===== src/rtl/riscv_imem_loader_if.sv =====
// Byte-stream input and instruction-memory write bus of the boot-time loader.
// The loader takes the slave modport; the byte source / memory side takes master.
`ifndef XLEN
`define XLEN 32
`endif

interface riscv_imem_loader_if;
  logic              i_rx_valid;
  logic [7:0]        i_rx_data;
  logic              o_rx_ready;
  logic              o_imem_wr_en;
  logic [`XLEN-1:0]  o_imem_wr_addr;
  logic [`XLEN-1:0]  o_imem_wr_data;

  modport slave (
    input  i_rx_valid,
    input  i_rx_data,
    output o_rx_ready,
    output o_imem_wr_en,
    output o_imem_wr_addr,
    output o_imem_wr_data
  );

  modport master (
    output i_rx_valid,
    output i_rx_data,
    input  o_rx_ready,
    input  o_imem_wr_en,
    input  o_imem_wr_addr,
    input  o_imem_wr_data
  );
endinterface


===== src/rtl/riscv_imem_loader.sv =====
// Framed byte-stream program loader: assembles little-endian words into imem,
// checks the XOR checksum and releases the RV32I core from reset on success.
module riscv_imem_loader #(
  parameter int IMEM_DEPTH = 1024
) (
  input  logic               i_clk,
  input  logic               i_rst,
  riscv_imem_loader_if.slave bus,
  output logic               o_cpu_rstn,
  output logic               o_done,
  output logic               o_err
);

  typedef enum logic [2:0] {LEN0, LEN1, DATA, CSUM, RUN, ERR} state_t;

  state_t      state;
  logic [15:0] len;
  logic [15:0] word_idx;
  logic [7:0]  csum;
  logic [1:0]  byte_cnt;
  logic [23:0] asm_q;

  logic        accept;
  logic [15:0] len_full;

  assign accept   = bus.i_rx_valid && bus.o_rx_ready;
  assign len_full = {bus.i_rx_data, len[7:0]};

  // The length is range-checked against IMEM_DEPTH before any write can occur,
  // so word addresses never wrap; the 4th byte of a word goes straight into the
  // registered write data alongside the three lanes already assembled.
  always_ff @(posedge i_clk) begin
    if (i_rst) begin
      state              <= LEN0;
      len                <= '0;
      word_idx           <= '0;
      csum               <= '0;
      byte_cnt           <= '0;
      asm_q              <= '0;
      bus.o_rx_ready     <= 1'b1;
      bus.o_imem_wr_en   <= 1'b0;
      bus.o_imem_wr_addr <= '0;
      bus.o_imem_wr_data <= '0;
      o_cpu_rstn         <= 1'b0;
      o_done             <= 1'b0;
      o_err              <= 1'b0;
    end else begin
      bus.o_imem_wr_en <= 1'b0;
      if (accept) begin
        case (state)
          LEN0: begin
            len[7:0] <= bus.i_rx_data;
            csum     <= csum ^ bus.i_rx_data;
            state    <= LEN1;
          end
          LEN1: begin
            len[15:8] <= bus.i_rx_data;
            csum      <= csum ^ bus.i_rx_data;
            if (int'(len_full) > IMEM_DEPTH) begin
              state          <= ERR;
              bus.o_rx_ready <= 1'b0;
              o_err          <= 1'b1;
            end else if (len_full == 16'd0) begin
              state <= CSUM;
            end else begin
              state <= DATA;
            end
          end
          DATA: begin
            csum     <= csum ^ bus.i_rx_data;
            byte_cnt <= byte_cnt + 2'd1;
            case (byte_cnt)
              2'd0: asm_q[7:0]   <= bus.i_rx_data;
              2'd1: asm_q[15:8]  <= bus.i_rx_data;
              2'd2: asm_q[23:16] <= bus.i_rx_data;
              default: begin
                bus.o_imem_wr_en   <= 1'b1;
                bus.o_imem_wr_addr <= `XLEN'({word_idx, 2'b00});
                bus.o_imem_wr_data <= `XLEN'({bus.i_rx_data, asm_q});
                word_idx           <= word_idx + 16'd1;
                if (word_idx == len - 16'd1) begin
                  state <= CSUM;
                end
              end
            endcase
          end
          CSUM: begin
            bus.o_rx_ready <= 1'b0;
            if (bus.i_rx_data == csum) begin
              state      <= RUN;
              o_done     <= 1'b1;
              o_cpu_rstn <= 1'b1;
            end else begin
              state <= ERR;
              o_err <= 1'b1;
            end
          end
          default: begin
          end
        endcase
      end
    end
  end

endmodule


===== src/flat_wrapper.sv =====
// flat-port wrapper written by rule: the top's interface ports become plain ports
module riscv_imem_loader_flat 
#(
  parameter int IMEM_DEPTH = 1024
)
  (i_clk, i_rst, o_cpu_rstn, o_done, o_err, bus_i_rx_valid, bus_i_rx_data, bus_o_rx_ready, bus_o_imem_wr_en, bus_o_imem_wr_addr, bus_o_imem_wr_data);
  riscv_imem_loader_if bus_i ();
  input  logic i_clk;
  input  logic i_rst;
  output logic o_cpu_rstn;
  output logic o_done;
  output logic o_err;
  input wire logic [$bits(bus_i.i_rx_valid)-1:0] bus_i_rx_valid;
  input wire logic [$bits(bus_i.i_rx_data)-1:0] bus_i_rx_data;
  output wire logic [$bits(bus_i.o_rx_ready)-1:0] bus_o_rx_ready;
  output wire logic [$bits(bus_i.o_imem_wr_en)-1:0] bus_o_imem_wr_en;
  output wire logic [$bits(bus_i.o_imem_wr_addr)-1:0] bus_o_imem_wr_addr;
  output wire logic [$bits(bus_i.o_imem_wr_data)-1:0] bus_o_imem_wr_data;
  assign bus_i.i_rx_valid = bus_i_rx_valid;
  assign bus_i.i_rx_data = bus_i_rx_data;
  assign bus_o_rx_ready = bus_i.o_rx_ready;
  assign bus_o_imem_wr_en = bus_i.o_imem_wr_en;
  assign bus_o_imem_wr_addr = bus_i.o_imem_wr_addr;
  assign bus_o_imem_wr_data = bus_i.o_imem_wr_data;
  riscv_imem_loader #(.IMEM_DEPTH(IMEM_DEPTH)) u_core (.i_clk(i_clk), .i_rst(i_rst), .bus(bus_i), .o_cpu_rstn(o_cpu_rstn), .o_done(o_done), .o_err(o_err));
endmodule

===== config.mk =====
export PLATFORM = ihp-sg13g2
export DESIGN_NAME = riscv_imem_loader_flat
export DESIGN_NICKNAME = d
export VERILOG_FILES = /design/src/rtl/riscv_imem_loader_if.sv /design/src/rtl/riscv_imem_loader.sv /design/src/flat_wrapper.sv
export SDC_FILE = /design/constraint.sdc
export NUM_CORES = 1
export LEC_CHECK = 0
export ABC_AREA = 1
export CORE_MARGIN = 20
export CORE_UTILIZATION = 62
export CTS_CLUSTER_DIAMETER = 120
export DETAILED_ROUTE_END_ITERATION = 7
export DONT_BUFFER_PORTS = 1
export PLACE_DENSITY = 0.82
export SLEW_MARGIN = 30
export SYNTH_ARGS = -nofsm -noshare
export SYNTH_HDL_FRONTEND = slang
export SYNTH_SLANG_ARGS = --single-unit

===== constraint.sdc =====
create_clock -name i_clk -period 1.9 [get_ports i_clk]
set_input_delay 0.38 -clock i_clk [delete_from_list [all_inputs] [get_ports i_clk]]
set_output_delay 0.38 -clock i_clk [all_outputs]
set_load 0.02 [all_outputs]

# Yosys cells after proc, flatten, opt, wreduce, memory -nomap -nowiden
# Index checks and enable logic that the tools add are counted.
op_classes:
  n_addsub: 3
  order_cmp: 1
  eq_ne: 11
  n_mux: 12
  bitwise_logic: 4
  reduce_logical: 21
ops:
  columns: ["cell", "count"]
  rows:
  - ["$reduce_and 3->1", 6]
  - ["$add 16x1->16 const B", 1]
  - ["$eq 16x16->1", 1]
  - ["$gt 16x11->1 const B", 1]
  - ["$logic_not 16->1", 1]
  - ["$sub 16x1->16 const B", 1]
  - ["$pmux 3 s4", 1]
  - ["$mux 3", 3]
  - ["$reduce_or 3->1", 3]
  - ["$eq 8x8->1", 1]
  - ["$reduce_and 2->1", 4]
  - ["$reduce_and 4->1", 2]
  - ["$xor 8x8->8", 1]
  - ["$eq 3x2->1 const B", 2]
  - ["$mux 1", 6]
  - ["$ne 2x1->1 const B", 2]
  - ["$ne 2x2->1 const B", 2]
  - ["$pmux 1 s2", 2]
  - ["$reduce_bool 4->1", 1]
  - ["$eq 3x1->1 const B", 1]
  - ["$logic_not 3->1", 1]
  - ["$not 1->1", 3]
  - ["$add 2x1->2 const B", 1]
  - ["$eq 2x1->1 const B", 1]
  - ["4 further kinds", 4]
word_totals:
  regBits: 121
  inputBits: 11
  out_inout_bits: 69

# Depth between registers and ports, before layout
# Gate-level depths: netlist (run 1).
depth:
  word_depth: 5
  depth_mapped: 19
  ltp_nobuf: 19

# Least setup slack after synthesis (run 1)
# No wires, ideal clock.
synth_timing:
  path_kind: "register -> register"
  startpoint: "reg u_core.len[1]"
  endpoint: "reg u_core.state[0]"
  t_arrival_ps: 1480
  required_time_ps: 1780
  setup_slack_ps: 300
  stages_incl_launch_ff: 17
  path_buffers: 0
  synth_period_minus_slack_ps: 1600
  path_cell_list: "dfrbpq_1 -> nor2_2 -> nand3_1 -> nor3_2 -> nand3_1 -> nor3_2 -> nand3_1 -> nor2_2 -> nand2_2 -> a21oi_2 -> nand2_2 -> nand2_1 -> nand3_1 -> nand2_2 -> nand2_2 -> nand2_2 -> nor2b_2"
synth_via:
  elab_chain_len: 4
synth_rtl:
  columns: ["element", "line_no", "text"]
  rows:
  - ["start, declared", "riscv_imem_loader.sv:17", "logic [15:0] len;"]
  - ["start signal, assigned", "riscv_imem_loader.sv:52", "len[7:0] <= bus.i_rx_data;"]
  - ["$sub 16x1->16 / $logic_not 16->1 (equally long branches)", "riscv_imem_loader.sv:81, riscv_imem_loader.sv:63", null]
  - ["$eq 16x16->1 / $mux 1 (equally long branches)", "riscv_imem_loader.sv:81, riscv_imem_loader.sv:63", null]
  - ["$ne 2x1->1 (no source line) / $mux 3 (equally long branches)", null, null]
  - ["$reduce_and 4->1 (no source line) / $pmux 3 s4 (equally long branches)", null, null]
  - ["end signal, assigned", "riscv_imem_loader.sv:82", "state <= CSUM;"]
  - ["end signal, assigned", "riscv_imem_loader.sv:90", "state <= RUN;"]
  - ["end signal, assigned", "riscv_imem_loader.sv:94", "state <= ERR;"]
  - ["end, declared", "riscv_imem_loader.sv:16", "state_t state;"]
# Several ways; a longest one is shown, not always the timed one.
# A chain may end at the register's enable or synchronous reset.

# Final worst setup path (run 1)
# Ends and elaborated chain as after synthesis.

==> metrics.csv, run 1 <==
metric,value,unit
outcome,finished with violations,
failing checks,"fanout limit, setup timing",
CTS buffer count,49,
Setup-failing EPs final,2,
initial core utilization,64.08,%
core area,15990,µm²
area of the multi-input gates,3489,µm²
"Arr. time, crit path",2.24,ns
sequential element share of the synthesized area,57.86,%
worst relative slew slack,85.03,%
most frequent cells in the layout,"121 x tiehi, 119 x dfrbpq_1, 99 x inv_1, 99 x o21ai_1, 92 x nand2_1",
Leak,301.7,nW
R2R setup slack,-0.04,ns
max-fanout violation count,1,
VDD IR max,6.319,mV
"Largest delay share family, worst path",simple AND/OR/NAND/NOR gates,
# DRC,0,
largest net degree at the start of global routing,24,
Final Hold Slack,0.01109,ns
CP max FO,5,
DP HPWL,14.65,mm
final hold violations,0,
"CTS clk-pin slew, worst paths",0.04,ns
min-delay worst type,in2reg,
critical path endpoint category,flop,
Row Count,33,
WP data required,2.20,ns
Max Clk Rate,0.5153,GHz
Worst path depth,15,
insertion delay to the later sink of the worst-skew pair,0.43,ns
CTS max path bufs,3,
Tmin final,1.941,ns
buffers added on ports,0,
total routed wirelength,19.86,mm
initial antenna violation count,0,
Mapped Avg Cell Area,15.86,µm²
CP Buf/Inv Count,1,
Post-Place Setup Slack,0.01097,ns
Avg WL per Cell,23.42,µm
Setup Skew,0.008351,ns
DRT iter0 DRCs,293,
Final GP Congestion,0.5123,
PwrDens,493.9,nW/µm²
Finished Layout Cells,848,
first-pass GRT wire length,30.96,mm
YS warnings,1,
gr ovfl total,0,
Tot Pwr,6.033,mW
CP startpoint kind,flop,
# Taps,0,
synthesis-to-finish area growth,19.25,%
cell count after synthesis,646,
Vias,4794,
Netlist Area Pre-Place,10240,µm²
share of layout cells above drive strength 1,8.844,%
Top Ports,80,
vias in the first global route,4603,
"most common cell after layout, fill and taps aside",tiehi,
Die H,168.5,µm
setup TNS,-0.04354,ns
DR vias/cell,5.653,
path depth of the worst reg2reg path,15,
n_diodes,0,
worst-path cell chain,"nor2_2, nand3_1, nor3_2, nand3_1, nor3_2, buf_1, nand4_1, nand2_1, xnor2_1, nor2b_1, nand3_1, nand2_2, nand2_2, nand2_2, nor2b_2",
Detail Route Antenna Nets,0,
"Slew Viols, Final",0,
final worst-path cycle share,102.1,%
Tot GR Track Use,9.527,%
Setup WS post-layout,-0.04054,ns
CTS root buf,buf_4,
drt pass-1 iters,4,
Die Area,28410,µm²
NumNets Final,854,
placed cell count,783,
Clock Sink Count,121,
"slowest stage delay, CP",0.20,ns
slowest CP cell,dfrbpq_2,
FF/Latch Area,5931,µm²
post-synthesis register bit count,121,
Max Cap Viol,0,
die width,168.5,µm
RSZ-0062 raised after global routing,true,
critical path type,reg2reg,
CTS tree,built,
H-tree levels,5,
fillcell total,668,
Worst-Margin Slew,0.3753,ns
Min-Delay Path Depth,1,
Synth cell types,28,
[flip-flops by register name (all words and copies together), names as in the netlist]
register and flops:
u_core.asm_q 24, u_core.state 3, u_core.bus.o_imem_wr_en 1, u_core.len 16, u_core.o_err 1, u_core.csum 8
u_core.bus.o_imem_wr_addr 16, u_core.bus.o_imem_wr_data 32, u_core.byte_cnt 2, u_core.word_idx 16, u_core.o_cpu_rstn 1, u_core.bus.o_rx_ready 1
[synthesized netlist by cell type]
library cell  count  area share (%)
a21o_1            2            0.25
a21oi_1          57             5.0
a21oi_2           1            0.14
and2_1            1           0.089
buf_1            41             2.9
buf_2             1           0.089
dfrbpq_1        121              58
inv_1            93             4.9
inv_2             1           0.071
nand2_1          92             6.5
nand2_2           6            0.64
nand2b_1          1           0.089
nand3_1          21             1.9
nand4_1           6            0.64
nor2_1           39             2.8
nor2_2            4            0.43
nor2b_1           1           0.089
nor2b_2           1            0.12
nor3_1           26             2.3
nor3_2            3            0.48
nor4_1            2            0.21
nor4_2            1            0.21
o21ai_1          99             8.8
or2_1             1           0.089
tiehi             1           0.071
tielo             1           0.071
xnor2_1          13             1.8
xor2_1           10             1.4
[metal layers]
layer / track usage, % / wire (µm) / up-vias
Metal5: 0 / 19 / -
Metal4: 0.3224 / 1065 / 8
Metal3: 13.26 / 7751 / 185
Metal2: 26.18 / 11020 / 2161
Metal1: - / - / 2440
[path summary, 6_finish.rpt]
check | from | endpoint
max | u_core.len[1] | u_core.state[0]
min | i_rst | u_core.word_idx[8]
max reg2reg | u_core.len[1] | u_core.state[0]
min reg2reg | u_core.asm_q[4] | u_core.bus.o_imem_wr_data[4]
[area by class of cell]
class,count,area share [%]
clock buffers,49,7.010
clock inverters,7,0.3119
inverters,94,4.218
multi-input cells,387,28.56
flip-flops and latches,121,48.55
tie cells,137,8.139
repair buffers,53,3.208
[stage by stage]
stage | area [µm²] | utilization, %
finish | 12220 | 76.42
floorplan | 11220 | -
CTS | 12140 | 75.93
detailed placement | 11240 | 70.31
global placement | 11240 | 70.31
global route | 12220 | 76.42
[cell families after synthesis]
| group | after synthesis | share of synthesized area [%] |
|---|---|---|
| AND/OR/NAND/NOR | 205 | 16.52 |
| AO/OA/AOI/OAI | 159 | 14.20 |
| buffers and inverters | 136 | 8.006 |
| flip-flops | 121 | 57.86 |
| XOR/XNOR | 23 | 3.259 |
| other | 2 | 0.1417 |
[where the power goes]
group	switching, mW	total (mW)	internal (mW)
Clock	0.775	2.03	1.26
Sequential	0.0400	3.58	3.54
Combinational	0.274	0.417	0.143
Total	1.09	6.03	4.94
[what timing repair did]
item,CTS,global route
endpoints found under the setup margin,1,17
resized for setup,1,6
cloned,0,0
pin swaps,0,8
hold endpoints to repair,0,0
setup buffers,0,9
hold buffers,0,0
Note: power is estimated with default switching activity, not from simulation.
==> run 2, diff against run 1 <==
- ABC_AREA: 1 -> default
==> metrics.csv, run 2 <==
metric,value,unit,change
outcome,finished with violations,,
failing checks,fanout limit,,
Final Hold Slack,0.02414,ns,+0.01305 ns
gr ovfl total,0,,unchanged
slowest CP cell,nor2_1,,
Vias,4490,,-6.3%
Tot Pwr,5.767,mW,-4.4%
critical path type,reg2reg,,
DRT iter0 DRCs,283,,-3.4%
top-area cell type share of the netlist area,55.02,%,-2.8 points
min-delay worst type,in2reg,,
YS warnings,1,,unchanged
first-pass GRT wire length,29.76,mm,-3.9%
CTS tree,built,,
Top Ports,80,,unchanged
Critical Path Start,u_core.bus.o_rx_ready,,
Die Area,29520,µm²,+3.9%
most frequent cells in the layout,"164 x nand2_1, 121 x dfrbpq_1, 121 x tiehi",,
largest net degree at the start of global routing,122,,+410%
core area,16900,µm²,+5.7%
Tmin final,1.645,ns,-0.2959 ns
Top reg by flops,u_core.bus.o_imem_wr_data,,
CTS buffer count,49,,unchanged
total routed wirelength,18.72,mm,-5.8%
worst relative slew slack,86.65,%,+1.6 points
initial antenna violation count,0,,unchanged
CTS root buf,buf_4,,
cell taking the most area after synthesis,dfrbpq_1,,
buffers added on ports,0,,unchanged
setup TNS,0,ns,+0.04354 ns
Final GP Congestion,0.5129,,+0.12%
Worst-Margin Slew,0.3347,ns,-0.04059 ns
WP data required,2.19,ns,about the same
"Slew Viols, Final",0,,unchanged
Clock Sink Count,121,,unchanged
Tot GR Track Use,8.857,%,-0.67 points
DP HPWL,13.44,mm,-8.3%
# Taps,0,,unchanged
worst-path cell chain,"nand3b_1, buf_1, nor3_1, inv_1, nor2_1, nand2_1, a21oi_1",,
reg2reg start,u_core.bus.o_rx_ready,,
synthesis-to-finish area growth,14.38,%,
vias in the first global route,4516,,-1.9%
Die H,171.8,µm,+1.9%
drt pass-1 iters,5,,+1
"slowest stage delay, CP",0.29,ns,+0.09 ns
hold_sp,i_rst,,
post-synthesis register bit count,121,,unchanged
VDD IR max,7.760,mV,+23%
final hold violations,0,,unchanged
CP startpoint kind,flop,,
cts repair resizes,0,,-1
PwrDens,468.0,nW/µm²,-5.2%
cell count after synthesis,659,,+2.0%
Max Cap Viol,0,,unchanged
n_diodes,0,,unchanged
Detail Route Antenna Nets,0,,unchanged
H-tree levels,5,,unchanged
Avg WL per Cell,23.22,µm,-0.84%
Synth cell types,31,,+11%
biggest regs,"u_core.bus.o_imem_wr_data x32, u_core.asm_q x24",,
"most common cell after layout, fill and taps aside",nand2_1,,
top-count cell post-synth,nand2_1,,
Post-synth top flop,dfrbpq_1,,
"Arr. time, crit path",1.94,ns,-0.30 ns
Max Clk Rate,0.6080,GHz,+18%
max reg flops,32,,unchanged
Leak,345.9,nW,+15%
Post-CTS Setup Bufs,0,,unchanged
die width,171.8,µm,+1.9%
Netlist Area Pre-Place,10770,µm²,+5.2%
Post-synth top cells,"164 x nand2_1, 121 x dfrbpq_1, 90 x a21oi_1",,
Setup Skew,0.01058,ns,+0.002229 ns
Row Count,34,,+3.0%
critical path endpoint category,flop,,
DR vias/cell,5.571,,-1.5%
"CTS clk-pin slew, worst paths",0.04,ns,about the same
# DRC,0,,unchanged
sequential element share of the synthesized area,55.02,%,-2.8 points
Synth area leaders,"dfrbpq_1 55%, nand2_1 11%, a21oi_1 7.6%",,
CTS max path bufs,3,,unchanged
share of layout cells above drive strength 1,6.452,%,-2.4 points
Mapped Avg Cell Area,16.35,µm²,+3.1%
max-fanout violation count,1,,unchanged
initial core utilization,63.74,%,-0.34 points
RSZ-0062 raised after global routing,false,,
dpl cell area,11430,µm²,+1.7%
final worst-path cycle share,86.56,%,-16 points
NumNets Final,812,,-4.9%
fin area,12320,µm²,+0.88%
Setup-failing EPs final,0,,-2
Hold Buf Count CTS,0,,unchanged
insertion delay to the later sink of the worst-skew pair,0.42,ns,about the same
CP max FO,8,,+3
==> run 2: cells by family after synthesis <==
logic type	Yosys count	synth area share, %
buffers and inverters	76	5.052
and+or+nand+nor	290	21.86
muxes	13	2.206
DFF	121	55.02
other	2	0.1347
AOI/OAI and AO/OA	110	9.397
xor gates and xnor gates	47	6.332
==> run 2: where the power goes <==
| group | total (mW) | switching (mW) | internal, mW |
|---|---|---|---|
| clock | 2.01 | 0.751 | 1.26 |
| sequential | 3.52 | 0.0275 | 3.50 |
| combinational | 0.235 | 0.135 | 0.0996 |
| total | 5.77 | 0.913 | 4.85 |
==> run 2: critical path, delay by kind of cell (launching register included) <==
kind	cells	cell delay, ns
flops	1	0.28
simple gates	4	0.87
buf+inv	2	0.29
compound gates	1	0.09
==> run 2: routing by layer <==
metal	vias up	wire length, µm	GRT usage [%]
Metal5	-	3	0
Metal4	2	811	0.04691
Metal3	138	7626	12.83
Metal2	1971	10280	23.85
Metal1	2379	-	-
==> run 2: worst paths after layout <==
check | to | slack, ns | cells past startpoint
max reg2reg | u_core.asm_q[2] | 0.26 | 7
min | u_core.len[14] | 0.02 | 1
max | u_core.asm_q[2] | 0.26 | 7
min reg2reg | u_core.bus.o_imem_wr_data[16] | 0.29 | 2
==> run 2: stage by stage <==
stage / setup slack, ns / util, % / std cells
floorplan: 0.4533 / - / 794
global placement: 0.3107 / 67.61 / 750
detailed placement: 0.2540 / 67.61 / 750
CTS: 0.2862 / 72.91 / 806
global route: 0.1097 / 72.91 / 806
finish: 0.2554 / 72.91 / 806
==> run 2: cell type report <==
| class | count | area [µm²] |
|---|---|---|
| sequential | 121 | 5928 |
| fill | 747 | 4580 |
| multi-input combinational | 460 | 4287 |
| tie | 137 | 994.3 |
| clock buffer | 49 | 856.4 |
| timing repair buffer | 25 | 181.4 |
| clock inverter | 7 | 38.10 |
| inverter | 7 | 38.10 |
==> run 3, diff against run 2 <==
- CAP_MARGIN: default -> 20
- CORE_ASPECT_RATIO: default -> 0.6
- CTS_CLUSTER_DIAMETER: 120 -> default
==> metrics.csv, run 3 (synthesis results as in run 2) <==
metric,value,unit,change
Metal4 Wirelength,694,µm,-14%
Vias,4608,,+2.6%
Int Power,6.108,mW,+26%
cell mode on critical path,nand4_1,,
insertion delay to the later sink of the worst-skew pair,0.37,ns,-0.05 ns
"Slew Viols, Final",0,,unchanged
die width,210.2,µm,+22%
max-fanout violation count,1,,unchanged
gr ovfl total,0,,unchanged
Setup-failing EPs final,0,,unchanged
drt pass-1 iters,4,,-1
CP Buf/Inv Count,0,,-2
H-tree levels,5,,unchanged
"slowest stage delay, CP",0.35,ns,+0.06 ns
Reg power frac,48.7,%,-12 points
first-pass GRT wire length,31.67,mm,+6.4%
Finished Layout Cells,806,,unchanged
biggest regs,"u_core.bus.o_imem_wr_data x32, u_core.asm_q x24",,
buffers added on ports,0,,unchanged
RSZ-0062 raised after global routing,false,,
CTS max path bufs,3,,unchanged
DP HPWL,14.57,mm,+8.3%
NumNets Final,812,,unchanged
Clock Sink Count,121,,unchanged
CP startpoint kind,flop,,
Comb power frac,3.4,%,-0.7 points
n_diodes,0,,unchanged
PwrDens,559.8,nW/µm²,+20%
CTS root buf,buf_8,,
Row Count,26,,-24%
Tmin final,1.605,ns,-0.03935 ns
DRT iter0 DRCs,324,,+14%
placed cell count,750,,unchanged
"Largest delay share family, worst path",simple AND/OR/NAND/NOR gates,,
Max Cap Viol,0,,unchanged
CTS tree,built,,
# DRC,0,,unchanged
Detail Route Antenna Nets,0,,unchanged
Avg WL per Cell,25.33,µm,+9.1%
Die Area,29870,µm²,+1.2%
Post-CTS Setup Bufs,0,,unchanged
vias in the first global route,4666,,+3.3%
# Taps,0,,unchanged
"most common cell after layout, fill and taps aside",nand2_1,,
setup TNS,0,ns,unchanged
most frequent cells in the layout,"164 x nand2_1, 121 x dfrbpq_1, 121 x tiehi",,
final worst-path cycle share,84.49,%,-2.1 points
CP max FO,5,,-3
outcome,finished with violations,,
min-delay worst type,in2reg,,
VDD IR max,9.939,mV,+28%
Max Clk Rate,0.6229,GHz,+2.5%
"Arr. time, crit path",1.83,ns,-0.11 ns
largest net degree at the start of global routing,122,,unchanged
Tot GR Track Use,9.187,%,+0.33 points
Worst-Margin Slew,0.4090,ns,+0.07427 ns
Switching Power,1.155,mW,+26%
CTS buffer count,49,,unchanged
DR vias/cell,5.717,,+2.6%
Top Ports,80,,unchanged
failing checks,fanout limit,,
clock share of power,47.9,%,+13 points
core area,16700,µm²,-1.2%
Metal2 wire length,10.65,mm,+3.6%
worst-path cell chain,"nor4_1, nand4_1, or3_1, nand4_1, nand4_1, a221oi_1",,
worst relative slew slack,83.69,%,-3.0 points
synthesis-to-finish area growth,20.43,%,
initial core utilization,64.52,%,+0.78 points
critical path endpoint category,flop,,
cts repair resizes,0,,unchanged
Die H,142.1,µm,-17%
Setup Skew,0.005797,ns,-0.004784 ns
Top reg by flops,u_core.bus.o_imem_wr_data,,
Net Sw Frac,15.90,%,+0.059 points
final hold violations,0,,unchanged
Leak,313.9,nW,-9.3%
top layer in use,Metal4,,
max reg flops,32,,unchanged
Final GP Congestion,0.5229,,+1.9%
WL Metal3,9.074,mm,+19%
Setup WS post-layout,0.2947,ns,+0.03935 ns
Hold Buf Count CTS,0,,unchanged
share of layout cells above drive strength 1,6.700,%,+0.25 points
total routed wirelength,20.42,mm,+9.1%
slowest CP cell,nand4_1,,
critical path type,reg2reg,,
Post-Place Setup Slack,0.2860,ns,+0.03200 ns
initial antenna violation count,0,,unchanged
WP data required,2.12,ns,-0.07 ns
"CTS clk-pin slew, worst paths",0.02,ns,-0.02 ns
==> run 3: cell count changes in the layout (fill, tap and decap cells not counted) <==
cell,delta
buf_1,-2
buf_2,+2
buf_16,+16
buf_8,+17
buf_4,-33
==> run 3: cell type report <==
class                   instances  area (µm²)
clock buffers                  49        1504
tie cells                     137       994.3
multi-input cells             460        4287
clock inverters                 7       38.10
inverters                       7       38.10
fillers                       673        3725
flip-flops and latches        121        5928
repair buffers                 25       185.1
==> run 3: path summary, 6_finish.rpt <==
| check | start | to | slack (ns) | cells past startpoint |
|---|---|---|---|---|
| worst min-delay path | i_rst | u_core.bus.o_imem_wr_addr[2] | 0.08 | 1 |
| worst max-delay path | u_core.len[4] | u_core.state[0] | 0.29 | 6 |
| worst min register to register | u_core.asm_q[23] | u_core.bus.o_imem_wr_data[23] | 0.29 | 2 |
| worst max register to register | u_core.len[4] | u_core.state[0] | 0.29 | 6 |
==> run 3: stage by stage <==
stage	hold slack (ns)	power [mW]	area (µm²)	utilization [%]
finish	0.07874	7.263	12970	77.69
global route	0.09858	7.426	12970	77.69
CTS	0.09572	7.267	12970	77.69
detailed placement	0.2895	3.792	11430	68.46
global placement	0.2842	3.781	11430	68.46
floorplan	0.2733	3.783	11750	-
==> run 3: worst reg2reg max path, stage delays in order, from the launching register on <==
cell and delay [ns]:
dfrbpq_1 0.22, nor4_1 0.29, nand4_1 0.35, or3_1 0.22
nand4_1 0.07, nand4_1 0.13, a221oi_1 0.18
==> run 3: per-layer routing <==
metal,global-route usage [%],vias up
Metal1,-,2384
Metal5,0,-
Metal3,15.02,128
Metal4,0.1384,0
Metal2,22.61,2096
==> run 3: power groups by stage <==
stage          logic, mW  clock network [mW]  registers [mW]
2_1_floorplan      0.231                   0            3.55
3_3_place_gp       0.224                   0            3.56
3_5_place_dp       0.233                   0            3.56
4_1_cts            0.236                3.50            3.53
5_1_grt            0.272                3.62            3.54
6_report           0.248                3.48            3.53
